<file path="src/rtl/nn_ctrl_pkg.sv">
// Shared definitions for the weight bank receiver: default geometry of the
// bank and the controller state encoding.
package nn_ctrl_pkg;

  localparam int NUM_UNITS = 4;
  localparam int DATA_W    = 32;
  localparam int ADDR_W    = 2;

  typedef enum logic [1:0] {
    IDLE   = 2'd0,
    STREAM = 2'd1,
    DONE   = 2'd2
  } state_t;

endpackage

</file>
<file path="src/rtl/start_edge_detect.sv">
// Registered rising-edge detector for the loader start request.
// Ports:
//   clk        in   single clock, posedge
//   reset      in   asynchronous, active-high
//   start      in   level start request
//   start_edge out  high for the cycle in which start rises
module start_edge_detect (
  input  logic clk,
  input  logic reset,
  input  logic start,
  output logic start_edge
);

  logic start_prev;

  always_ff @(posedge clk or posedge reset) begin
    if (reset) begin
      start_prev <= 1'b0;
    end else begin
      start_prev <= start;
    end
  end

  // A level held high produces a single edge.
  assign start_edge = start & ~start_prev;

endmodule

</file>
<file path="src/rtl/weight_bank_receiver.sv">
// Receives NUM_UNITS words from the ROM loader into a register bank and, on a
// start request, replays them to the network datapath over a valid/ready
// stream before returning to idle.
// Ports:
//   clk, reset                 clock and asynchronous active-high reset
//   rom_output, address,
//   writeData                  loader write interface (one strobe per word)
//   start_network_controller   start request from the loader (edge-triggered)
//   weight_out, weight_index,
//   weight_valid, weight_ready streamed word, its index, and handshake
//   loaded_mask                bit i set once bank[i] has been written
//   busy                       high while streaming
//   done                       one-cycle pulse after the last beat
//   error                      sticky: start without full bank, or write while busy
module weight_bank_receiver
  import nn_ctrl_pkg::*;
#(
  parameter int NUM_UNITS = nn_ctrl_pkg::NUM_UNITS,
  parameter int DATA_W    = nn_ctrl_pkg::DATA_W,
  parameter int ADDR_W    = nn_ctrl_pkg::ADDR_W
) (
  input  logic                 clk,
  input  logic                 reset,
  input  logic [DATA_W-1:0]    rom_output,
  input  logic [ADDR_W-1:0]    address,
  input  logic                 writeData,
  input  logic                 start_network_controller,
  output logic [DATA_W-1:0]    weight_out,
  output logic [ADDR_W-1:0]    weight_index,
  output logic                 weight_valid,
  input  logic                 weight_ready,
  output logic [NUM_UNITS-1:0] loaded_mask,
  output logic                 busy,
  output logic                 done,
  output logic                 error
);

  localparam logic [ADDR_W-1:0] LAST_IDX = ADDR_W'(NUM_UNITS - 1);

  state_t                 state, state_nxt;
  logic [DATA_W-1:0]      bank [NUM_UNITS];
  logic [ADDR_W-1:0]      index;
  logic [NUM_UNITS-1:0]   wr_onehot;
  logic                   start_edge;
  logic                   bank_full;
  logic                   beat;

  start_edge_detect u_start_edge (
    .clk        (clk),
    .reset      (reset),
    .start      (start_network_controller),
    .start_edge (start_edge)
  );

  // The fullness check folds in a write landing in the same cycle as the
  // start edge, so the loader can issue its last write and start together.
  always_comb begin
    wr_onehot          = '0;
    wr_onehot[address] = writeData;
  end

  assign bank_full = &(loaded_mask | wr_onehot);
  assign beat      = weight_valid & weight_ready;

  always_comb begin
    state_nxt    = state;
    weight_valid = 1'b0;
    busy         = 1'b0;
    done         = 1'b0;
    case (state)
      IDLE: begin
        if (start_edge && bank_full) state_nxt = STREAM;
      end
      STREAM: begin
        weight_valid = 1'b1;
        busy         = 1'b1;
        if (beat && (index == LAST_IDX)) state_nxt = DONE;
      end
      DONE: begin
        done      = 1'b1;
        state_nxt = IDLE;
      end
      default: state_nxt = IDLE;
    endcase
  end

  always_ff @(posedge clk or posedge reset) begin
    if (reset) begin
      state <= IDLE;
    end else begin
      state <= state_nxt;
    end
  end

  // Index only moves on a beat and wraps to 0 after the last one, so it is
  // already 0 whenever a new stream begins.
  always_ff @(posedge clk or posedge reset) begin
    if (reset) begin
      index <= '0;
    end else if (state == STREAM && beat) begin
      index <= index + ADDR_W'(1);
    end
  end

  // Writes are accepted only in IDLE, so the bank is frozen while streaming
  // and the stream outputs stay stable under backpressure.
  always_ff @(posedge clk or posedge reset) begin
    if (reset) begin
      for (int i = 0; i < NUM_UNITS; i++) bank[i] <= '0;
    end else if (state == IDLE && writeData) begin
      bank[address] <= rom_output;
    end
  end

  // Mask is cleared on leaving DONE so every load needs a complete rewrite.
  always_ff @(posedge clk or posedge reset) begin
    if (reset) begin
      loaded_mask <= '0;
    end else if (state == DONE) begin
      loaded_mask <= '0;
    end else if (state == IDLE) begin
      loaded_mask <= loaded_mask | wr_onehot;
    end
  end

  always_ff @(posedge clk or posedge reset) begin
    if (reset) begin
      error <= 1'b0;
    end else if ((writeData && state != IDLE) ||
                 (state == IDLE && start_edge && !bank_full)) begin
      error <= 1'b1;
    end
  end

  assign weight_out   = bank[index];
  assign weight_index = index;

endmodule

</file>
<file path="config.mk">
export PLATFORM = asap7
export DESIGN_NAME = weight_bank_receiver
export DESIGN_NICKNAME = d
export VERILOG_FILES = /design/src/rtl/nn_ctrl_pkg.sv /design/src/rtl/start_edge_detect.sv /design/src/rtl/weight_bank_receiver.sv
export SDC_FILE = /design/constraint.sdc
export NUM_CORES = 1
export LEC_CHECK = 0
export BUFFER_PORTS_ARGS = -buffer_cell BUFx2_ASAP7_75t_R
export CORE_ASPECT_RATIO = 0.6
export CORE_UTILIZATION = 50
export CORNER = BC
export DETAILED_ROUTE_END_ITERATION = 10
export PLACE_DENSITY = 0.8
export SLEW_MARGIN = 5
export SYNTH_ARGS = -nofsm -noshare
export SYNTH_HDL_FRONTEND = slang
export SYNTH_SLANG_ARGS = --single-unit
</file>
<file path="constraint.sdc">
# times in ps, capacitances in fF
create_clock -name clk -period 580 [get_ports clk]
set_clock_uncertainty 15 [all_clocks]
set_input_delay 116 -clock clk [delete_from_list [all_inputs] [get_ports clk]]
set_output_delay 116 -clock clk [all_outputs]
set_load 1 [all_outputs]
</file>
==> flow_summary.ini, run 1 <==
[sta]
slew_violations = 0
finalCritPeriodShare_pct = 67.5
finalSetupViolations = 0
tns_ps = 0
finalHoldViolCount = 0
slew_headroom_pct = 27.4
fmax_mhz = 2550
grt_setup_unrepaired = no
tightestPinTransition_ps = 232
fin_crit_ps = 392

[clocking]
cts-resized-gates = 0
path_clk_slew_ps = 11
cts-root-buf = BUFx4
cts_buffers = 17
tritoncts = done
clock_sinks = 138
clockBufferDepth = 2
clock_latency_ps = 62
cts_max_level = 4
cts_setup_buffers = 0
ctsHoldBuffers = 0

[setup_path]
critPathLaunchType = flip-flop
ff2ff_path_depth = 4
r2r_slack_ps = 302
cp_max_fo = 34
cp.required_ps = 449
crit_start = weight_index[1]
worstSetupPathType = flip-flop to output pin
crit-reg2reg-launch = state[1]
r2r_end = bank[44]
crit_end = weight_out[19]
crit_path_end_kind = output pin
arrival_ps = 261

[yosys]
yosys_warnings = 1
ys_ff_latch = 138
synthCells = 684
ys_seq_area_share_pct = 50.0
avgSynthCellArea_sq_um = 0.153
yosysUniqueCellTypes = 28
synth_area_sq_um = 105

[global_route]
grt_max_degree = 97
grt_pass1_wl_microns = 3160
grt.total_usage_pct = 8.84
grt_pass1_vias = 6280
grt-ovfl-total = 0

[drt]
route.detailed.drc = 0
vias = 6814
drtPass1Iterations = 4
via_per_inst = 7.04
antenna_left = 0
wirelength_microns = 1890
initialDrtViolationCount = 217
routedWlPerCell_microns = 1.95

[floorplan]
die_h_microns = 13.2
ios = 81
die_w_microns = 20.7
rows = 41
dieArea_sq_um = 273
core_sq_um = 206
start_util_pct = 50.7

[layout]
final_cell_count_no_fill = 968
nets = 912
multi_input_area_sq_um = 43.9
seq_area_sq_um = 52.3
antenna_cells = 0
n_fill_cell = 1087
drive_gt1_share_pct = 36.9
final_cell_mix = NAND2x1 (162), DFFASRHQNx1 (138), TIEHIx1 (138), OA21x2 (128), BUFx2 (80)
syn_to_final_growth_pct = 13.2
layout_commonest_cell = NAND2x1

[worst_hold_path]
hold_class = flip-flop to flip-flop

[power]
p_leak_nw = 58.8
ir_worst_vdd_uv = 5490
p_per_area_mw_per_mm2 = 16900

[outcome]
status = completed

[placed_design]
dp_cells = 936
port_buffers = 80
dp_hpwl_microns = 1160
gp_congestion = 0.522

[flow_run]
drv_cap = 0
## kinds of logic after synthesis
logic type	count (synthesis)	share of synthesized area, %
AO/OA/AOI/OAI	233	23.4
XOR/XNOR	1	0.153
buffers and inverters	94	7.95
flip-flops	138	50.0
other	1	0.0418
AND/OR/NAND/NOR	217	18.4
## cell usage after synthesis
cell type	count	area, sq um
BUFx3	15	1.31
AO32x1	1	0.117
OAI22x1	1	0.146
BUFx6f	6	0.875
OAI21x1	32	3.73
AND2x2	4	0.350
XNOR2x2	1	0.160
AND3x1	2	0.175
NAND2x1	162	14.2
OA21x2	128	13.1
AOI21x1	4	0.467
INVx1	40	1.75
INVx2	4	0.233
DFFASRHQNx1	138	52.3
AND4x1	1	0.102
OR4x1	6	0.612
OR2x2	34	2.97
BUFx2	16	1.17
AO21x1	32	2.80
OA22x2	2	0.292
OA211x2	32	3.73
NAND2x2	2	0.292
BUFx4f	3	0.350
AO221x1	1	0.146
NOR2x1	2	0.175
BUFx12f	10	2.62
OR3x1	4	0.350
TIEHIx1	1	0.0437
## worst max-delay path: stages, from the launching register on
cell	delay, ps
DFFASRHQNx1	43
INVx1	60
OA211x2	60
AO21x1	18
BUFx2	15
## metrics by stage
| step | power [mW] | hold WS, ps | utilization, % | instance area [sq um] | setup WS, ps |
|---|---|---|---|---|---|
| 2_1_floorplan | 1.48 | 26.8 | - | 111 | 191 |
| 3_3_place_gp | 1.61 | 29.3 | 54.7 | 113 | 239 |
| 3_5_place_dp | 1.62 | 29.2 | 54.7 | 113 | 238 |
| 4_1_cts | 2.01 | 29.4 | 57.4 | 118 | 181 |
| 5_1_grt | 2.07 | 30.3 | 57.4 | 118 | 171 |
| 6_report | 2.00 | 29.0 | 57.4 | 118 | 188 |
## routing by layer
layer,global-route usage [%],share of wire [%],up-vias,routed length (microns)
M6,0,0,0,0
M1,-,-,2500,-
M2,22.8,39,3805,745
M3,15.9,45,437,851
M5,2.39,2.9,0,54
M7,0,0,-,0
M4,2.86,13,72,241
## where the power goes
group / switching [mW] / internal, mW
clock: 0.148 / 0.235
combinational: 0.376 / 0.502
sequential: 0.135 / 0.602
total: 0.659 / 1.34
## worst min-delay path by stage
| stage | slack [ps] | cells past startpoint | startpoint | to |
|---|---|---|---|---|
| CTS | 29 | 1 | loaded_mask[2] | loaded_mask[2] |
| detailed placement | 29 | 1 | loaded_mask[2] | loaded_mask[2] |
| finish | 29 | 1 | loaded_mask[2] | loaded_mask[2] |
| global placement | 29 | 1 | loaded_mask[2] | loaded_mask[2] |
| global route | 30 | 1 | loaded_mask[2] | loaded_mask[2] |
| floorplan | 27 | 1 | loaded_mask[2] | loaded_mask[2] |
## state kept, by name, summed over array words and instances (netlist names)
signal and flops:
loaded_mask 4, state 2, weight_index 2, u_start_edge.start_prev 1, error 1, bank 128
## cell type report
type                            instances  area share (%)
Tie cell                              138            5.10
Clock inverter                          8           0.555
Sequential cell                       138            44.2
Inverter                               44            1.70
Multi-Input combinational cell        451            37.1
Tap cell                               82            2.02
Timing Repair Buffer                   83            5.25
Clock buffer                           24            4.03
Power figures use the tool's default switching activity.
==> run 2, diff against run 1 <==
--- a/config.mk
+++ b/config.mk
@@ -5,12 +5,13 @@
 export SDC_FILE = /design/constraint.sdc
 export NUM_CORES = 1
 export LEC_CHECK = 0
+export ABC_AREA = 1
 export BUFFER_PORTS_ARGS = -buffer_cell BUFx2_ASAP7_75t_R
 export CORE_ASPECT_RATIO = 0.6
 export CORE_UTILIZATION = 50
 export CORNER = BC
 export DETAILED_ROUTE_END_ITERATION = 10
-export PLACE_DENSITY = 0.8
+export PLACE_DENSITY = 0.83
 export SLEW_MARGIN = 5
 export SYNTH_ARGS = -nofsm -noshare
 export SYNTH_HDL_FRONTEND = slang
==> constraint.sdc (replaced) <==
# times in ps, capacitances in fF
create_clock -name clk -period 320 [get_ports clk]
set_clock_uncertainty 15 [all_clocks]
set_input_delay 64 -clock clk [delete_from_list [all_inputs] [get_ports clk]]
set_output_delay 64 -clock clk [all_outputs]
set_load 1 [all_outputs]
==> flow_summary.ini, run 2 <==
[yosys]
synthCells = 659
ys_async_sr_fraction_pct = 100
ys_seq_area_share_pct = 51.2
ys_ff_latch = 138
yosysUniqueCellTypes = 22
avgSynthCellArea_sq_um = 0.155
synthTopCellsByArea = DFFASRHQNx1 (51%), NAND2x1 (14%), OA21x2 (13%)
yosys_warnings = 1
synth_area_sq_um = 102
synth_top_area_share_pct = 51.2
yosysMostFrequentCell = NAND2x1
synth_ff_type = DFFASRHQNx1
yosys-top-cells-count = NAND2x1 (169), DFFASRHQNx1 (138), OA21x2 (129)
yosys.area.top_type = DFFASRHQNx1

[layout]
largest_reg_flops = 128
reg.largest.list = bank x128, loaded_mask x4
nets = 904
drive_gt1_share_pct = 32.2
syn_to_final_growth_pct = 15.6
final_cell_mix = NAND2x1 (169), DFFASRHQNx1 (138), TIEHIx1 (138), OA21x2 (129), AO21x1 (128)
regMostFlops = bank
antenna_cells = 0
layout_commonest_cell = NAND2x1
utilization_pct = 59.4

[floorplan]
start_util_pct = 51.3
die_h_microns = 13.1
ios = 81
core_sq_um = 199
dieArea_sq_um = 267
rows = 40
die_w_microns = 20.4

[global_route]
grt_max_degree = 65
grt-ovfl-total = 0
grt_pass1_vias = 6099
grt_pass1_wl_microns = 3100
grt.total_usage_pct = 9.15

[clocking]
clockBufferDepth = 2
path_clk_slew_ps = 12
cts-root-buf = BUFx4
tritoncts = done
clock_latency_ps = 61
clock_sinks = 138
cts_max_level = 4
cts_setup_buffers = 0
cts_buffers = 17

[placed_design]
pre_cts_ws_ps = 79.5
port_buffers = 80
gp_congestion = 0.576
dp_hpwl_microns = 1250

[setup_path]
worstSetupPathType = flip-flop to output pin
cp_max_fo = 35
crit_path_end_kind = output pin
critPathLaunchType = flip-flop
cp.required_ps = 241
arrival_ps = 230

[drt]
wl_m3_microns = 871
drtPass1Iterations = 4
vias = 6734
via_per_inst = 7.03
routedWlPerCell_microns = 2.02
wl_m2_microns = 736
wirelength_microns = 1940
initialDrtViolationCount = 204
route.detailed.drc = 0
antenna_left = 0
route.m4.wl_microns = 276

[outcome]
status = completed

[flow_run]
drv_cap = 0

[sta]
slew_headroom_pct = 65.9
tightestPinTransition_ps = 109
setup_slack_ps = 11.4
finalHoldViolCount = 0
fin_crit_ps = 309
tns_ps = 0
grt_setup_unrepaired = no
finalSetupViolations = 0
finalCritPeriodShare_pct = 96.4
fmax_mhz = 3240
slew_violations = 0

[power]
ir_worst_vdd_uv = 8060
p_leak_nw = 57.9
p_per_area_mw_per_mm2 = 29700

[worst_hold_path]
hold_class = input port to asynchronous set/reset pin
run 2: cells by family (layout without fill, tap and decap cells):
family | after synthesis | count (layout) | synth area share [%]
xor gates and xnor gates | 2 | 2 | 0.314
DFF | 138 | 138 | 51.2
AOI/OAI and AO/OA | 270 | 270 | 25.3
and+or+nand+nor | 185 | 185 | 16.8
other | 1 | 138 | 0.0428
buffers and inverters | 63 | 145 | 6.30
run 2: area by class of cell:
cell class                      instances  area [sq um]
Clock buffer                           24          4.83
Inverter                               13         0.642
Tap cell                               80          2.33
Timing Repair Buffer                  100          7.93
Fill cell                            1036          80.8
Sequential cell                       138          52.3
Multi-Input combinational cell        457          43.3
Tie cell                              138          6.04
Clock inverter                          8         0.642
run 2: worst paths after layout:
check | start | to | slack [ps] | cells after the start
min in group clk | rom_output[5] | bank[69] | 4 | 2
max | weight_index[0] | weight_out[21] | 11 | 6
min reg2reg | bank[5] | bank[5] | 33 | 2
min | reset | bank[84] | 0.5 | 2
max in group asynchronous | reset | bank[44] | 209 | 3
max reg2reg | state[0] | bank[43] | 96 | 4
run 2: critical path, stage by stage (launching register included):
cell         delay [ps]
DFFASRHQNx1          49
INVx2                 8
BUFx3                26
AO21x1               28
AO21x1               18
NAND2x1               8
BUFx2                14
run 2: report_power, final:
group	leakage, nW	switching [mW]	internal [mW]
Clock	5.03	0.269	0.433
Combinational	35.9	0.706	0.854
Sequential	17.0	0.201	1.04
run 2: routing by layer:
metal	up-vias	global-route usage [%]	share of wire [%]
M1	2472	-	-
M2	3690	23.1	38
M3	507	16.3	45
M4	65	3.47	14
M5	0	2.45	2.8
M6	0	0	0
M7	-	0	0
run 2: what timing repair did:
action                    4_1_cts  5_1_grt
resized for setup               0        0
hold buffers                    2        2
hold endpoints to repair        1        3
run 2: through the flow:
| stage | hold WS [ps] | cell area [sq um] | power (mW) | instances |
|---|---|---|---|---|
| 2_1_floorplan | 30.9 | 108 | 2.54 | 796 |
| 3_3_place_gp | 31.8 | 112 | 2.79 | 922 |
| 3_5_place_dp | 32.0 | 112 | 2.81 | 922 |
| 4_1_cts | 2.89 | 118 | 3.51 | 956 |
| 5_1_grt | 0.326 | 118 | 3.62 | 958 |
| 6_report | 0.512 | 118 | 3.50 | 958 |
==> run 3, diff against run 2 <==
--- a/config.mk
+++ b/config.mk
@@ -7,11 +7,13 @@
 export LEC_CHECK = 0
 export ABC_AREA = 1
 export BUFFER_PORTS_ARGS = -buffer_cell BUFx2_ASAP7_75t_R
+export CELL_PAD_IN_SITES_DETAIL_PLACEMENT = 1
+export CELL_PAD_IN_SITES_GLOBAL_PLACEMENT = 1
 export CORE_ASPECT_RATIO = 0.6
-export CORE_UTILIZATION = 50
+export CORE_UTILIZATION = 44
 export CORNER = BC
 export DETAILED_ROUTE_END_ITERATION = 10
-export PLACE_DENSITY = 0.83
+export PLACE_DENSITY = 0.87
 export SLEW_MARGIN = 5
 export SYNTH_ARGS = -nofsm -noshare
 export SYNTH_HDL_FRONTEND = slang
==> flow_summary.ini, run 3 (synthesis gave the netlist of run 2 again) <==
[outcome]
status = completed

[sta]
finalSetupViolations = 0
fin_crit_ps = 311
slew_headroom_pct = 69.8
slew_violations = 0
fmax_mhz = 3210
tns_ps = 0
grt_setup_unrepaired = no
finalHoldViolCount = 0
tightestPinTransition_ps = 96.5
finalCritPeriodShare_pct = 97.3
setup_slack_ps = 8.59

[drt]
via_per_inst = 7.16
wl_m3_microns = 976
route.detailed.drc = 0
wl_m2_microns = 885
antenna_left = 0
wirelength_microns = 2150
route.m4.wl_microns = 230
routedWlPerCell_microns = 2.23
vias = 6877
initialDrtViolationCount = 159
drtPass1Iterations = 4

[clocking]
cts_setup_buffers = 0
clock_latency_ps = 62
cts-root-buf = BUFx4
clock_sinks = 138
clockBufferDepth = 2
cts_buffers = 17
path_clk_slew_ps = 13
cts_max_level = 4
tritoncts = done

[layout]
regMostFlops = bank
nets = 901
n_fill_cell = 1506
reg.largest.list = bank x128, loaded_mask x4
largest_reg_flops = 128
syn_to_final_growth_pct = 15.7
final_cell_mix = NAND2x1 (169), DFFASRHQNx1 (138), TIEHIx1 (138), OA21x2 (129), AO21x1 (128)
layout_commonest_cell = NAND2x1
drive_gt1_share_pct = 32.0
antenna_cells = 0

[floorplan]
die_h_microns = 13.8
core_sq_um = 228
rows = 43
die_w_microns = 21.7
ios = 81
start_util_pct = 44.9
dieArea_sq_um = 299

[setup_path]
cp.buffers_inverters = 3
cp_max_fo = 29
cpPeakStageDelay_ps = 51
cp_top_family = buffers and inverters
cp.required_ps = 241
cp_common_cell = AO21x1
worstSetupPathType = flip-flop to output pin
slowest_stage = DFFASRHQNx1
crit_path_end_kind = output pin
arrival_ps = 232
crit_chain = INVx3, BUFx6f, AO21x1, AO21x1, NAND2x1, BUFx2
critPathLaunchType = flip-flop

[global_route]
grt-ovfl-total = 0
grt_pass1_wl_microns = 3410
grt.total_usage_pct = 8.92
grt_max_degree = 68
grt_pass1_vias = 6457

[placed_design]
dp_hpwl_microns = 1390
pre_cts_ws_ps = 75.5
gp_congestion = 0.548
port_buffers = 80

[flow_run]
drv_cap = 0

[worst_hold_path]
hold_class = input port to flip-flop

[power]
p_leak_nw = 57.9
power_mw = 3.53
p_per_area_mw_per_mm2 = 29800
ir_worst_vdd_uv = 9340
-- run 3: worst reg2reg max path, stage delays in order (launching register included) --
cell and delay [ps]:
DFFASRHQNx1 60, AND2x6 35, NAND3x2 38, BUFx6f 34, OA21x2 35
-- run 3: power breakdown --
| part | total, mW | switching (mW) | internal (mW) |
|---|---|---|---|
| logic | 1.57 | 0.715 | 0.855 |
| registers | 1.24 | 0.205 | 1.04 |
| clock network | 0.713 | 0.261 | 0.452 |
| total | 3.53 | 1.18 | 2.35 |
-- run 3: cell type report --
type	instances	area (sq um)	area share (%)
Clock inverter	3	0.248	0.210
Sequential cell	138	52.3	44.3
Timing Repair Buffer	97	7.81	6.61
Inverter	13	0.671	0.568
Tap cell	86	2.51	2.12
Tie cell	138	6.04	5.11
Clock buffer	29	5.25	4.44
Multi-Input combinational cell	457	43.3	36.7
-- run 3: path summary, 6_finish.rpt --
check	from	to	slack, ps	depth (start not counted)
worst max-delay path	weight_index[0]	weight_out[10]	9	6
worst min-delay path	rom_output[8]	bank[104]	4	2
worst max register to register	state[0]	bank[119]	90	4
worst min register to register	bank[60]	bank[60]	33	2
max in group asynchronous	reset	bank[35]	195	3
min in group asynchronous	reset	bank[122]	4	2
-- run 3: timing repair --
action                                  in CTS  in global routing
hold endpoints to repair                     1                  0
hold buffers                                 2                  0
gates resized for setup                      0                  2
endpoints found under the setup margin       0                  5
-- run 3: routing by layer --
layer | track usage, % | part of all wire, %
M2 | 22.9 | 41
M3 | 15.8 | 46
M4 | 3.02 | 11
M5 | 2.44 | 2.4
M6 | 0 | 0
M7 | 0 | 0
-- run 3: through the flow --
step	util [%]	std cells	cell area (sq um)	hold slack, ps
finish	51.9	961	118	4.37
detailed placement	49.4	927	112	32.2
floorplan	-	796	108	30.9
global route	51.9	961	118	0.0284
global placement	49.4	927	112	31.7
CTS	51.9	961	118	2.12
